<file path="config.mk">
export PLATFORM = asap7
export DESIGN_NAME = serial_sync_ctrl
export DESIGN_NICKNAME = d
export VERILOG_FILES = /design/src/rtl/serial_sync_ctrl.sv
export SDC_FILE = /design/constraint.sdc
export NUM_CORES = 1
export LEC_CHECK = 0
export BUFFER_PORTS_ARGS = -buffer_cell BUFx4_ASAP7_75t_R
export CORE_UTILIZATION = 40
export CORNER = WC
export CTS_BUF_LIST = BUFx4_ASAP7_75t_R BUFx8_ASAP7_75t_R
export CTS_CLUSTER_DIAMETER = 50
export CTS_CLUSTER_SIZE = 28
export DETAILED_ROUTE_END_ITERATION = 8
export GPL_TIMING_DRIVEN = 0
export MAX_ROUTING_LAYER = M5
export PLACE_DENSITY = 0.58
export RECOVER_POWER = 50
export SETUP_SLACK_MARGIN = 50.0
export SKIP_CTS_REPAIR_TIMING = 1
export SYNTH_ARGS = -nofsm -noshare
export SYNTH_HDL_FRONTEND = slang
export SYNTH_SLANG_ARGS = --single-unit
</file>
<file path="constraint.sdc">
# times in ps, capacitances in fF
create_clock -name CLK -period 460 [get_ports CLK]
set_input_delay 46 -clock CLK [delete_from_list [all_inputs] [get_ports CLK]]
set_output_delay 46 -clock CLK [all_outputs]
set_load 2 [all_outputs]
</file>
<file path="src/rtl/serial_sync_ctrl.sv">
// Serial byte-alignment controller: hunts for COM_BYTE, qualifies lock over LOCK_COUNT
// aligned COMs, then strobes aligned bytes. Optional macro COM_FILTER_EN drops COMs once locked.
module serial_sync_ctrl #(
    parameter logic [7:0]  COM_BYTE   = 8'hBC,
    parameter int unsigned LOCK_COUNT = 4
) (
    input  logic       CLK,
    input  logic       RESET,
    input  logic       DATA_IN,
    output logic [7:0] DATA_OUT,
    output logic       VALID,
    output logic       ACTIVE,
    output logic       SYNCING
);

    typedef enum logic [1:0] {
        ST_HUNT,
        ST_CHECK,
        ST_LOCKED
    } state_e;

`ifdef COM_FILTER_EN
    localparam bit FILTER_COM = 1'b1;
`else
    localparam bit FILTER_COM = 1'b0;
`endif

    localparam logic [3:0] LOCK_CNT = 4'(LOCK_COUNT);

    state_e     state_q, state_d;
    logic [7:0] sr_q, sr_d;
    logic [2:0] bit_cnt_q, bit_cnt_d;
    logic [3:0] com_cnt_q, com_cnt_d;
    logic [7:0] data_q, data_d;
    logic       valid_q, valid_d;
    logic       active_q, syncing_q;

    logic [7:0] cand;
    logic       boundary;
    logic       is_com;
    logic [3:0] com_cnt_inc;

    assign cand        = {sr_q[6:0], DATA_IN};
    assign boundary    = (bit_cnt_q == 3'd7);
    assign is_com      = (cand == COM_BYTE);
    assign com_cnt_inc = com_cnt_q + 4'd1;

    // NOTE: every signal driven here gets a default first, so no path can infer a latch.
    always_comb begin
        state_d   = state_q;
        sr_d      = cand;
        bit_cnt_d = bit_cnt_q + 3'd1;
        com_cnt_d = com_cnt_q;
        data_d    = data_q;
        valid_d   = 1'b0;

        unique case (state_q)
            ST_HUNT: begin
                if (is_com) begin
                    bit_cnt_d = 3'd0;
                    com_cnt_d = 4'd1;
                    state_d   = (LOCK_COUNT == 1) ? ST_LOCKED : ST_CHECK;
                end
            end
            ST_CHECK: begin
                if (boundary) begin
                    if (is_com) begin
                        com_cnt_d = com_cnt_inc;
                        if (com_cnt_inc == LOCK_CNT) state_d = ST_LOCKED;
                    end else begin
                        com_cnt_d = 4'd0;
                        state_d   = ST_HUNT;
                    end
                end
            end
            ST_LOCKED: begin
                // A filtered COM leaves the byte phase running but produces no strobe.
                if (boundary && !(FILTER_COM && is_com)) begin
                    data_d  = cand;
                    valid_d = 1'b1;
                end
            end
            default: state_d = ST_HUNT;
        endcase
    end

    // NOTE: sequential state uses non-blocking assignments so all registers update together.
    always_ff @(posedge CLK) begin
        if (RESET) begin
            state_q   <= ST_HUNT;
            sr_q      <= 8'h00;
            bit_cnt_q <= 3'd0;
            com_cnt_q <= 4'd0;
            data_q    <= 8'h00;
            valid_q   <= 1'b0;
            active_q  <= 1'b0;
            syncing_q <= 1'b0;
        end else begin
            state_q   <= state_d;
            sr_q      <= sr_d;
            bit_cnt_q <= bit_cnt_d;
            com_cnt_q <= com_cnt_d;
            data_q    <= data_d;
            valid_q   <= valid_d;
            active_q  <= (state_d == ST_LOCKED);
            syncing_q <= (state_d == ST_CHECK);
        end
    end

    assign DATA_OUT = data_q;
    assign VALID    = valid_q;
    assign ACTIVE   = active_q;
    assign SYNCING  = syncing_q;

endmodule

</file>
Word-level counts from Yosys, hierarchy flattened

Cells that the tools add are included.

Output and inout port bits: 11
Register bits after elaboration: 27

Multiplexer cells: 12
Equal/unequal tests: 9
Add/subtract/negate cells: 2
Bitwise logic cells: 1
Reduce and logical (&&, ||, !) cells: 5

Operator list:

| cell                                                            | number |
|---|---|
| 4-bit two-way mux                                               | 3 |
| 8-bit == test, second input constant                            | 1 |
| 2-bit two-way mux                                               | 4 |
| 4-bit one-hot mux with 2 select lines                           | 1 |
| 3-bit two-way mux                                               | 2 |
| 2-bit one-hot mux with 3 select lines                           | 1 |
| 4-bit by 1-bit adder with 4-bit output, second input constant   | 1 |
| 2-bit by 1-bit == test with 1-bit output, second input constant | 2 |
| 2-bit == test, second input constant                            | 2 |
| 4-bit by 3-bit == test with 1-bit output, second input constant | 1 |
| 2-bit inequality test, second input constant                    | 2 |
| 3-bit by 1-bit adder with 3-bit output, second input constant   | 1 |
| 3-bit == test, second input constant                            | 1 |
| 3-bit AND reduction                                             | 1 |
| 2-bit logical NOT                                               | 1 |
| 2-bit AND reduction                                             | 1 |
| 2-bit nonzero test                                              | 1 |
| 2-bit OR reduction                                              | 1 |
| 1-bit two-way mux                                               | 1 |
| 1-bit NOT                                                       | 1 |

Depth between registers and ports, before layout

Gate-level depths: netlist of run 1.

Word-level depth: 7
Depth in mapped cells: 7
Mapped depth without buffers: 4

Least setup slack after synthesis of run 1

Ideal clock, no wire load.

Path type: reg-to-reg
Start point: reg sr_q[4]
End point: reg com_cnt_q[2]
Setup time: 27.3 ps
Stages on the path, launching flop included: 7
Clock period less this slack: 385.3 ps
Data arrival time: 358.0 ps
Required time: 432.7 ps
Path slack: 74.7 ps
Path through: DFFHQNx1 -> OR4x1 -> OR5x1 -> BUFx6f -> OAI22x1 -> AO32x1 -> BUFx3

Cells in the longest elaborated chain, start to end: 4
Elaborated cells on any way between the ends: 6

RTL lines:

| element                               | RTL line | source |
|---|---|---|
| from (decl)                           | 31       | `logic [7:0] sr_q, sr_d;` |
| from (signal assigned)                | 100      | `sr_q <= sr_d;` |
| 8-bit == test *                       | 45       | `assign is_com = (cand == COM_BYTE);` |
| 4-bit two-way mux                     | 67       | `if (is_com) begin` |
| 4-bit two-way mux                     | 66       | `if (boundary) begin` |
| 4-bit one-hot mux with 2 select lines | 57       | `unique case (state_q)` |
| to (signal assigned)                  | 102      | `com_cnt_q <= com_cnt_d;` |
| to (decl)                             | 33       | `logic [3:0] com_cnt_q, com_cnt_d;` |

Mark *: on every way between the ends. The rest lies on a longest branch, timed or not. The select of a mux whose other input is x is not followed.
A chain may end at the register's enable or synchronous reset.

==> flow_summary.json, run 1 <==
{
  "status": "completed",
  "drt-total-wl_um": 284,
  "grt.total_usage_pct": 6.60,
  "critPathRequiredTime_ps": 541,
  "ff2ff_path_depth": 7,
  "period_share_pct": 87.2,
  "fin_ws_ps": 58.8,
  "cts_max_path_buffers": 2,
  "end_kind": "flip-flop",
  "drc": 0,
  "fin_setup_tns_ps": 0,
  "clk_latency_ps": 79,
  "cp-start-kind": "flip-flop",
  "worst-path-buf-inv": 4,
  "maxCapViolCount": 0,
  "crit_type": "reg2reg",
  "finalSetupViolCount": 0,
  "final_cell_mix": "DFFHQNx1 (25), BUFx2 (19), BUFx4 (16)",
  "arrival_ps": 482,
  "slowest_stage": "DFFHQNx1",
  "grt_pass1_vias": 1126,
  "min_from": "DATA_IN",
  "final_common_cell": "DFFHQNx1",
  "yosysTopAreaCell": "DFFHQNx1",
  "place_congestion": 0.520,
  "hold_path_class": "in2reg",
  "die_w_um": 8.57,
  "design.core.area_um2": 42.3,
  "num_rows": 24,
  "worstPathMaxFanout": 10,
  "crit_top_cell": "BUFx3",
  "cts_tree": "done",
  "portBuffers": 13,
  "area_delta_synth_final_pct": 20.3,
  "via_count": 1138,
  "drt-wirelength-per-cell_um": 1.39,
  "clock_skew_ps": 5.50,
  "r2r_end": "DATA_OUT[7]$_SDFFE_PP0P_",
  "final-hold-violation-count": 0,
  "grt_pass1_wl_um": 483,
  "max_stage_delay_ps": 99,
  "numCtsBuffers": 3,
  "reg2reg_from": "ACTIVE$_SDFF_PP0_",
  "initial_core_util_pct": 40.8,
  "h-tree-depth": 1,
  "vias_per_cell": 5.55,
  "worst_pin_slew_ps": 102,
  "min_path_cells": 2,
  "regToRegSetupSlack_ps": 59,
  "ys.warnings.count": 1,
  "nets": 161,
  "syn_inst": 133,
  "synth.area.top_cells": "DFFHQNx1 (42%), NOR2x1 (6.1%), OA211x2 (6.1%)",
  "root_buffer": "BUFx4",
  "syn_avg_cell_area_um2": 0.130,
  "drive_above_1_share_pct": 38.9,
  "synthesis.area_um2": 17.3,
  "crit_chain": "INVx1 -> AND3x1 -> BUFx3 -> BUFx3 -> NAND2x1 -> OA211x2 -> BUFx2",
  "grt_max_degree": 16,
  "hpwl_um": 209,
  "fin_crit_ps": 401,
  "vdd_drop_max_v": 0.000958,
  "synth_top_area_share_pct": 42.2,
  "antenna_cells": 0,
  "slew_headroom_pct": 68.3,
  "dpl_worst_slack_ps": 60.2,
  "ant_nets": 0,
  "grt_overflow": 0,
  "die_h_um": 8.57,
  "firstDrtPassIters": 3,
  "design.die.area_um2": 73.5,
  "final.fill_count": 219,
  "max_freq_ghz": 2.49,
  "grt_setup_unrepaired": "false",
  "hold_path_end": "sr_q[0]$_SDFF_PP0_",
  "io_pins": 14,
  "yosys.cell_types.count": 29,
  "slew_viol_final": 0,
  "synth-seq-cells": 25,
  "clkTransAtPathRegs_ps": 44,
  "post-route-util_pct": 49.1,
  "yosysSeqAreaShare_pct": 42.2,
  "drt_iter0_drc": 26,
  "cts_sinks": 25,
  "power_leakage_uw": 0.302,
  "crit_family": "buffers and inverters",
  "powerDensity_mw_per_mm2": 3990,
  "synth_fp_nets": 136
}
==> metrics by stage <==
step                std cells  instance area [µm²]  hold WS [ps]  total power [µW]
detailed placement        194                 20.0          96.6              58.4
floorplan                 133                 17.3          56.9              57.4
global route              205                 20.8          8.20              85.3
CTS                       198                 20.4          10.1              83.1
finish                    205                 20.8          9.62              83.0
global placement          194                 20.0          95.8              58.3
==> how the worst max path moves through the flow <==
stage	startpoint	end	slack [ps]	depth (start not counted)
floorplan	sr_q[4]$_SDFF_PP0_	com_cnt_q[2]$_SDFFE_PP0P_	75	6
global placement	sr_q[4]$_SDFF_PP0_	com_cnt_q[2]$_SDFFE_PP0P_	63	6
detailed placement	sr_q[4]$_SDFF_PP0_	com_cnt_q[2]$_SDFFE_PP0P_	60	6
CTS	sr_q[4]$_SDFF_PP0_	com_cnt_q[2]$_SDFFE_PP0P_	53	6
global route	ACTIVE$_SDFF_PP0_	DATA_OUT[7]$_SDFFE_PP0P_	46	7
finish	ACTIVE$_SDFF_PP0_	DATA_OUT[7]$_SDFFE_PP0P_	59	7
==> cell families (layout without fill, tap and decap cells) <==
logic type | Yosys count | in the layout | share of synthesized area [%]
DFF | 25 | 25 | 42.2
xor gates and xnor gates | 1 | 1 | 0.927
and+or+nand+nor | 54 | 54 | 29.3
AOI/OAI and AO/OA | 20 | 20 | 14.2
buffers and inverters | 33 | 57 | 13.3
==> layout make-up <==
| class | count | area (µm²) | share of cell area [%] |
|---|---|---|---|
| Buffer | 17 | 1.43 | 6.87 |
| Clock inverter | 1 | 0.0875 | 0.420 |
| Inverter | 16 | 0.758 | 3.64 |
| Multi-Input combinational cell | 75 | 7.70 | 37.0 |
| Clock buffer | 3 | 0.306 | 1.47 |
| Timing Repair Buffer | 20 | 1.84 | 8.83 |
| Sequential cell | 25 | 7.29 | 35.0 |
| Tap cell | 48 | 1.40 | 6.73 |
==> where the power goes <==
group          switching, µW  total (µW)  internal [µW]
registers               1.14        52.4           51.2
clock network           16.4        26.6           10.2
logic                   1.86        4.06           1.97
total                   19.4        83.0           63.3
==> layer usage <==
layer	GRT usage, %	up-vias	wire, µm	part of all wire, %
M1	-	486	-	-
M2	11.6	598	119	42
M3	9.70	41	140	49
M4	1.37	13	14	4.9
M5	2.07	0	9	3.2
M6	-	0	0	0
M7	-	-	0	0
==> synthesized netlist by cell type <==
cell type / n
OAI21x1: 3
OA22x2: 1
OR4x1: 2
AND3x1: 7
AND2x2: 4
AND5x1: 1
OA211x2: 9
AO32x1: 1
OR5x2: 1
NOR2x1: 12
BUFx3: 3
AND4x1: 2
XOR2x2: 1
OA21x2: 1
AOI21x1: 2
NOR3x1: 1
INVx4: 1
OR3x1: 10
OR2x6: 1
OAI22x1: 2
INVx5: 1
DFFHQNx1: 25
INVx1: 14
BUFx6f: 3
OR2x2: 1
AOI211x1: 1
NAND2x1: 10
BUFx2: 11
OR5x1: 2
==> state kept, by name (all words and copies together) (netlist names) <==
| register | count |
|---|---|
| bit_cnt_q | 3 |
| VALID | 1 |
| SYNCING | 1 |
| sr_q | 7 |
| com_cnt_q | 4 |
| ACTIVE | 1 |
| DATA_OUT | 8 |
Power figures use the tool's default switching activity.
==> run 2: changes to the inputs <==
Settings changed: ABC_AREA set to 1, RECOVER_POWER 50 to 100.
==> flow_summary.json, run 2 <==
{
  "end_kind": "flip-flop",
  "h-tree-depth": 1,
  "design.die.area_um2": 74.3,
  "drt_iter0_drc": 6,
  "total_power_uw": 83.7,
  "clk_latency_ps": 79,
  "cts_max_path_buffers": 2,
  "area_delta_synth_final_pct": 15.9,
  "netSwitchingPower_uw": 19.8,
  "grt_overflow": 0,
  "p_int_uw": 63.5,
  "synth.area.top_cells": "DFFHQNx1 (42%), AOI21x1 (11%), NOR2x1 (9.0%)",
  "drt-total-wl_um": 235,
  "fin_crit_ps": 372,
  "synth_fp_nets": 136,
  "drive_above_1_share_pct": 26.7,
  "largest_reg_flops": 8,
  "worst_pin_slew_ps": 134,
  "via_count": 979,
  "critPathRequiredTime_ps": 517,
  "vdd_drop_max_v": 0.00116,
  "hold_path_class": "in2reg",
  "num_rows": 24,
  "power_leakage_uw": 0.268,
  "synth-seq-cells": 25,
  "design.core.area_um2": 42.7,
  "maxCapViolCount": 0,
  "synth-main-ff-cell": "DFFHQNx1",
  "cts_tree": "done",
  "clock_skew_ps": 5.03,
  "synth_top_area_share_pct": 41.6,
  "final-hold-violation-count": 0,
  "yosysTopAreaCell": "DFFHQNx1",
  "initial_core_util_pct": 41.1,
  "clkTransAtPathRegs_ps": 43,
  "grt_pass1_wl_um": 422,
  "hpwl_um": 189,
  "slew_headroom_pct": 58.0,
  "worstPathMaxFanout": 10,
  "cts_sinks": 25,
  "max_freq_ghz": 2.69,
  "portBuffers": 13,
  "register_area_um2": 7.29,
  "ys.warnings.count": 1,
  "drt-wirelength-per-cell_um": 1.19,
  "synthesis.area_um2": 17.5,
  "drc": 0,
  "period_share_pct": 80.9,
  "io_pins": 14,
  "slew_viol_final": 0,
  "final_common_cell": "DFFHQNx1",
  "yosys.cell_types.count": 24,
  "die_w_um": 8.62,
  "numCtsBuffers": 3,
  "synthMostInstantiatedCell": "DFFHQNx1",
  "grt.total_usage_pct": 5.73,
  "arrival_ps": 429,
  "place_congestion": 0.504,
  "post-route-util_pct": 47.6,
  "syn_inst": 133,
  "comb_power_share_pct": 6.3,
  "async_flop_share_pct": 0,
  "swShare_pct": 23.7,
  "nets": 154,
  "status": "completed",
  "crit_type": "reg2reg",
  "grt_setup_unrepaired": "false",
  "min_path_cells": 3,
  "synth_common_cells": "DFFHQNx1 (25), NOR2x1 (18), AOI21x1 (16), INVx1 (16), NAND2x1 (14)",
  "grt_pass1_vias": 1008,
  "ff2ff_path_depth": 6,
  "ant_nets": 0,
  "vias_per_cell": 4.94,
  "final.fill_count": 239,
  "finalSetupViolCount": 0,
  "powerDensity_mw_per_mm2": 4120,
  "antenna_cells": 0,
  "grt_max_degree": 16,
  "instances_no_fill": 198,
  "dp.cells": 194,
  "pwr-share-seq_pct": 62.1,
  "yosysSeqAreaShare_pct": 41.6,
  "fin_setup_tns_ps": 0,
  "multi_input_area_um2": 8.59,
  "cp-start-kind": "flip-flop",
  "clkPwrFrac_pct": 31.6,
  "syn_avg_cell_area_um2": 0.132,
  "die_h_um": 8.62,
  "root_buffer": "BUFx4",
  "final_cell_mix": "DFFHQNx1 (25), NOR2x1 (20), INVx1 (18)",
  "firstDrtPassIters": 2
}
-- run 2: cell types whose count changed after synthesis, sizes merged, moves of 3 or more --
cell,change
NAND2,+7
AO21,+8
OR5,-3
AND3,-5
BUF,-14
OA211,-8
NOR2,+11
AOI21,+14
INV,+6
OR3,-8
-- run 2: stage by stage --
stage	instance area [µm²]	setup WS, ps	hold WS [ps]
2_1_floorplan	17.5	163	53.3
3_3_place_gp	20.3	145	77.7
3_5_place_dp	20.3	138	78.3
4_1_cts	20.6	133	7.11
5_1_grt	20.3	64.7	6.11
6_report	20.3	88.0	8.04
-- run 2: cell type report --
| class | count | area share, % |
|---|---|---|
| Clock buffer | 3 | 1.51 |
| Inverter | 22 | 5.38 |
| Clock inverter | 1 | 0.431 |
| Tap cell | 48 | 6.89 |
| Multi-Input combinational cell | 83 | 42.3 |
| Buffer | 3 | 1.08 |
| Sequential cell | 25 | 35.9 |
| Timing Repair Buffer | 13 | 6.53 |
-- run 2: cell families (layout without fill, tap and decap cells) --
group / count (synthesis) / in the layout / synth area share (%)
AO/OA/AOI/OAI: 27 / 27 / 16.6
XOR/XNOR: 3 / 3 / 2.75
buffers and inverters: 25 / 42 / 8.40
flip-flops: 25 / 25 / 41.6
AND/OR/NAND/NOR: 53 / 53 / 30.6
-- run 2: final timing paths --
path,from,endpoint,slack (ps)
hold / removal,DATA_IN,sr_q[0]$_SDFF_PP0_,8
setup reg to reg,bit_cnt_q[0]$_SDFF_PP0_,DATA_OUT[1]$_SDFFE_PP0P_,88
hold reg to reg,DATA_OUT[7]$_SDFFE_PP0P_,DATA_OUT[7]$_SDFFE_PP0P_,78
setup / recovery,bit_cnt_q[0]$_SDFF_PP0_,DATA_OUT[1]$_SDFFE_PP0P_,88
-- run 2: critical path, stage by stage, from the launching register on --
cell,delay [ps]
DFFHQNx1,103
NOR2x2,31
AND2x4,41
INVx3,13
NOR2x1,50
INVx1,80
AOI21x1,29
-- run 2: power by group through the flow --
stage / Sequential [µW] / Clock [µW] / Combinational, µW
after CTS: 52.0 / 27.2 / 5.71
after floorplan: 54.1 / 0 / 4.76
final: 51.9 / 26.5 / 5.27
after global placement: 54.1 / 0 / 5.66
after detailed placement: 54.1 / 0 / 5.69
after global routing: 51.9 / 28.5 / 5.56
-- run 2: layer usage --
layer	up-vias	GRT usage (%)	routed length, µm
M1	441	-	-
M2	506	9.77	107
M3	20	8.78	112
M4	12	1.20	8
M5	0	1.65	6
M6	0	-	0
M7	-	-	0
==> run 3: changes to the inputs <==
Settings changed: ABC_AREA 1 to 0.
Clock period 460 ps to 344 ps, I/O delays scaled along.
==> flow_summary.json, run 3 (synthesis gave the netlist of run 1 again) <==
{
  "crit_type": "reg2reg",
  "worst_pin_slew_ps": 83.6,
  "post-route-util_pct": 54.3,
  "grt_pass1_wl_um": 497,
  "dr_wl_m3_um": 136,
  "die_h_um": 8.57,
  "postLayoutCellArea_um2": 23.0,
  "area_delta_synth_final_pct": 32.9,
  "dp.cells": 194,
  "nets": 176,
  "final.fill_count": 235,
  "portBuffers": 13,
  "grt_pass1_vias": 1067,
  "min_path_cells": 4,
  "final_cell_mix": "DFFHQNx1 (25), BUFx2 (16), BUFx4 (15)",
  "violations": "setup timing",
  "hpwl_um": 209,
  "antenna_cells": 0,
  "cts_max_path_buffers": 2,
  "die_w_um": 8.57,
  "drive_above_1_share_pct": 45.3,
  "powerDensity_mw_per_mm2": 4880,
  "drt-total-wl_um": 294,
  "hold_path_class": "in2reg",
  "power_leakage_uw": 0.389,
  "largest_reg_flops": 8,
  "arrival_ps": 454,
  "use_m3_pct": 9.70,
  "ant_nets": 0,
  "finalSetupViolCount": 14,
  "critPathRequiredTime_ps": 406,
  "drt-m2-wl_um": 131,
  "clk_latency_ps": 78,
  "initial_core_util_pct": 40.8,
  "grt_setup_unrepaired": "true",
  "via_count": 1195,
  "crit_start": "sr_q[3]$_SDFF_PP0_",
  "period_share_pct": 114,
  "h-tree-depth": 1,
  "final-hold-violation-count": 0,
  "drt_iter0_drc": 16,
  "design.die.area_um2": 73.5,
  "dpl_worst_slack_ps": -51.2,
  "ff2ff_path_depth": 6,
  "firstDrtPassIters": 3,
  "root_buffer": "BUFx4",
  "num_rows": 24,
  "design.core.area_um2": 42.3,
  "clock_skew_ps": 4.08,
  "gr-usage-m2_pct": 12.4,
  "total_power_uw": 112,
  "worstPathMaxFanout": 5,
  "grt_max_degree": 16,
  "reg2reg_from": "sr_q[3]$_SDFF_PP0_",
  "crit_end": "com_cnt_q[2]$_SDFFE_PP0P_",
  "maxCapViolCount": 0,
  "io_pins": 14,
  "slew_headroom_pct": 73.9,
  "vias_per_cell": 5.43,
  "slew_viol_final": 0,
  "grt.total_usage_pct": 6.71,
  "vdd_drop_max_v": 0.00148,
  "grt_use_m4_pct": 1.26,
  "regToRegSetupSlack_ps": -48,
  "end_kind": "flip-flop",
  "final_common_cell": "DFFHQNx1",
  "r2r_end": "com_cnt_q[2]$_SDFFE_PP0P_",
  "drt-wirelength-per-cell_um": 1.34,
  "max_freq_ghz": 2.55,
  "cts_sinks": 25,
  "fin_ws_ps": -47.7,
  "instances_no_fill": 220,
  "cts_tree": "done",
  "grt_overflow": 0,
  "numCtsBuffers": 3,
  "post_dp_cell_area_um2": 20.4,
  "drc": 0,
  "status": "finished with violations",
  "busiest_layer": "M2",
  "fin_crit_ps": 392,
  "wl_m4_um": 21,
  "cp-start-kind": "flip-flop",
  "clkTransAtPathRegs_ps": 42,
  "place_congestion": 0.515
}
-- run 3: cell types whose count changed in the layout (fill, tap and decap cells not counted), moves of 3 or more --
cell     delta
BUFx3      +12
OR3x1       +8
AND3x1      +5
BUFx6f     +10
INVx1       -4
OA211x2     +8
NAND2x1     -6
NOR2x1      -8
AOI21x1    -14
BUFx2      +13
AO21x1      -8
NOR2x2      -3
-- run 3: stage by stage --
step	hold WS (ps)	setup TNS [ps]
after global placement	89.3	-236
after detailed placement	89.6	-267
final	24.1	-310
after global routing	22.9	-461
after CTS	-1.59	-323
after floorplan	45.4	-88.7
-- run 3: area by class of cell --
cell class | instances | area [µm²] | share of cell area, %
Timing Repair Buffer | 35 | 3.48 | 15.2
Clock inverter | 1 | 0.0875 | 0.381
Inverter | 16 | 0.802 | 3.49
Clock buffer | 3 | 0.306 | 1.33
Sequential cell | 25 | 7.29 | 31.7
Tap cell | 48 | 1.40 | 6.09
Buffer | 17 | 1.79 | 7.80
Multi-Input combinational cell | 75 | 7.81 | 34.0
-- run 3: worst max-delay path: stages (launching register included) --
cell	delay, ps
DFFHQNx1	106
OR4x1	73
OR5x1	78
BUFx6f	34
OAI22x1	19
AO32x1	39
BUFx3	25
-- run 3: how the worst min path moves through the flow --
stage / startpoint / end / slack, ps
3_5_place_dp: DATA_IN / sr_q[0]$_SDFF_PP0_ / 90
6_report: RESET / com_cnt_q[1]$_SDFFE_PP0P_ / 24
3_3_place_gp: DATA_IN / sr_q[0]$_SDFF_PP0_ / 89
5_1_grt: DATA_IN / sr_q[0]$_SDFF_PP0_ / 23
4_1_cts: DATA_IN / sr_q[0]$_SDFF_PP0_ / -2
2_1_floorplan: DATA_IN / sr_q[0]$_SDFF_PP0_ / 45
-- run 3: per-layer routing --
layer,vias to the layer above,part of all wire (%)
M7,-,0
M6,0,0
M5,0,1.7
M4,14,7.1
M3,55,46
M2,610,45
M1,516,-
-- run 3: where the power goes --
| part | internal (µW) | total (µW) | switching (µW) |
|---|---|---|---|
| Combinational | 3.52 | 6.83 | 2.98 |
| Sequential | 68.4 | 69.9 | 1.37 |
| Clock | 13.6 | 35.4 | 21.8 |
| Total | 85.6 | 112 | 26.2 |
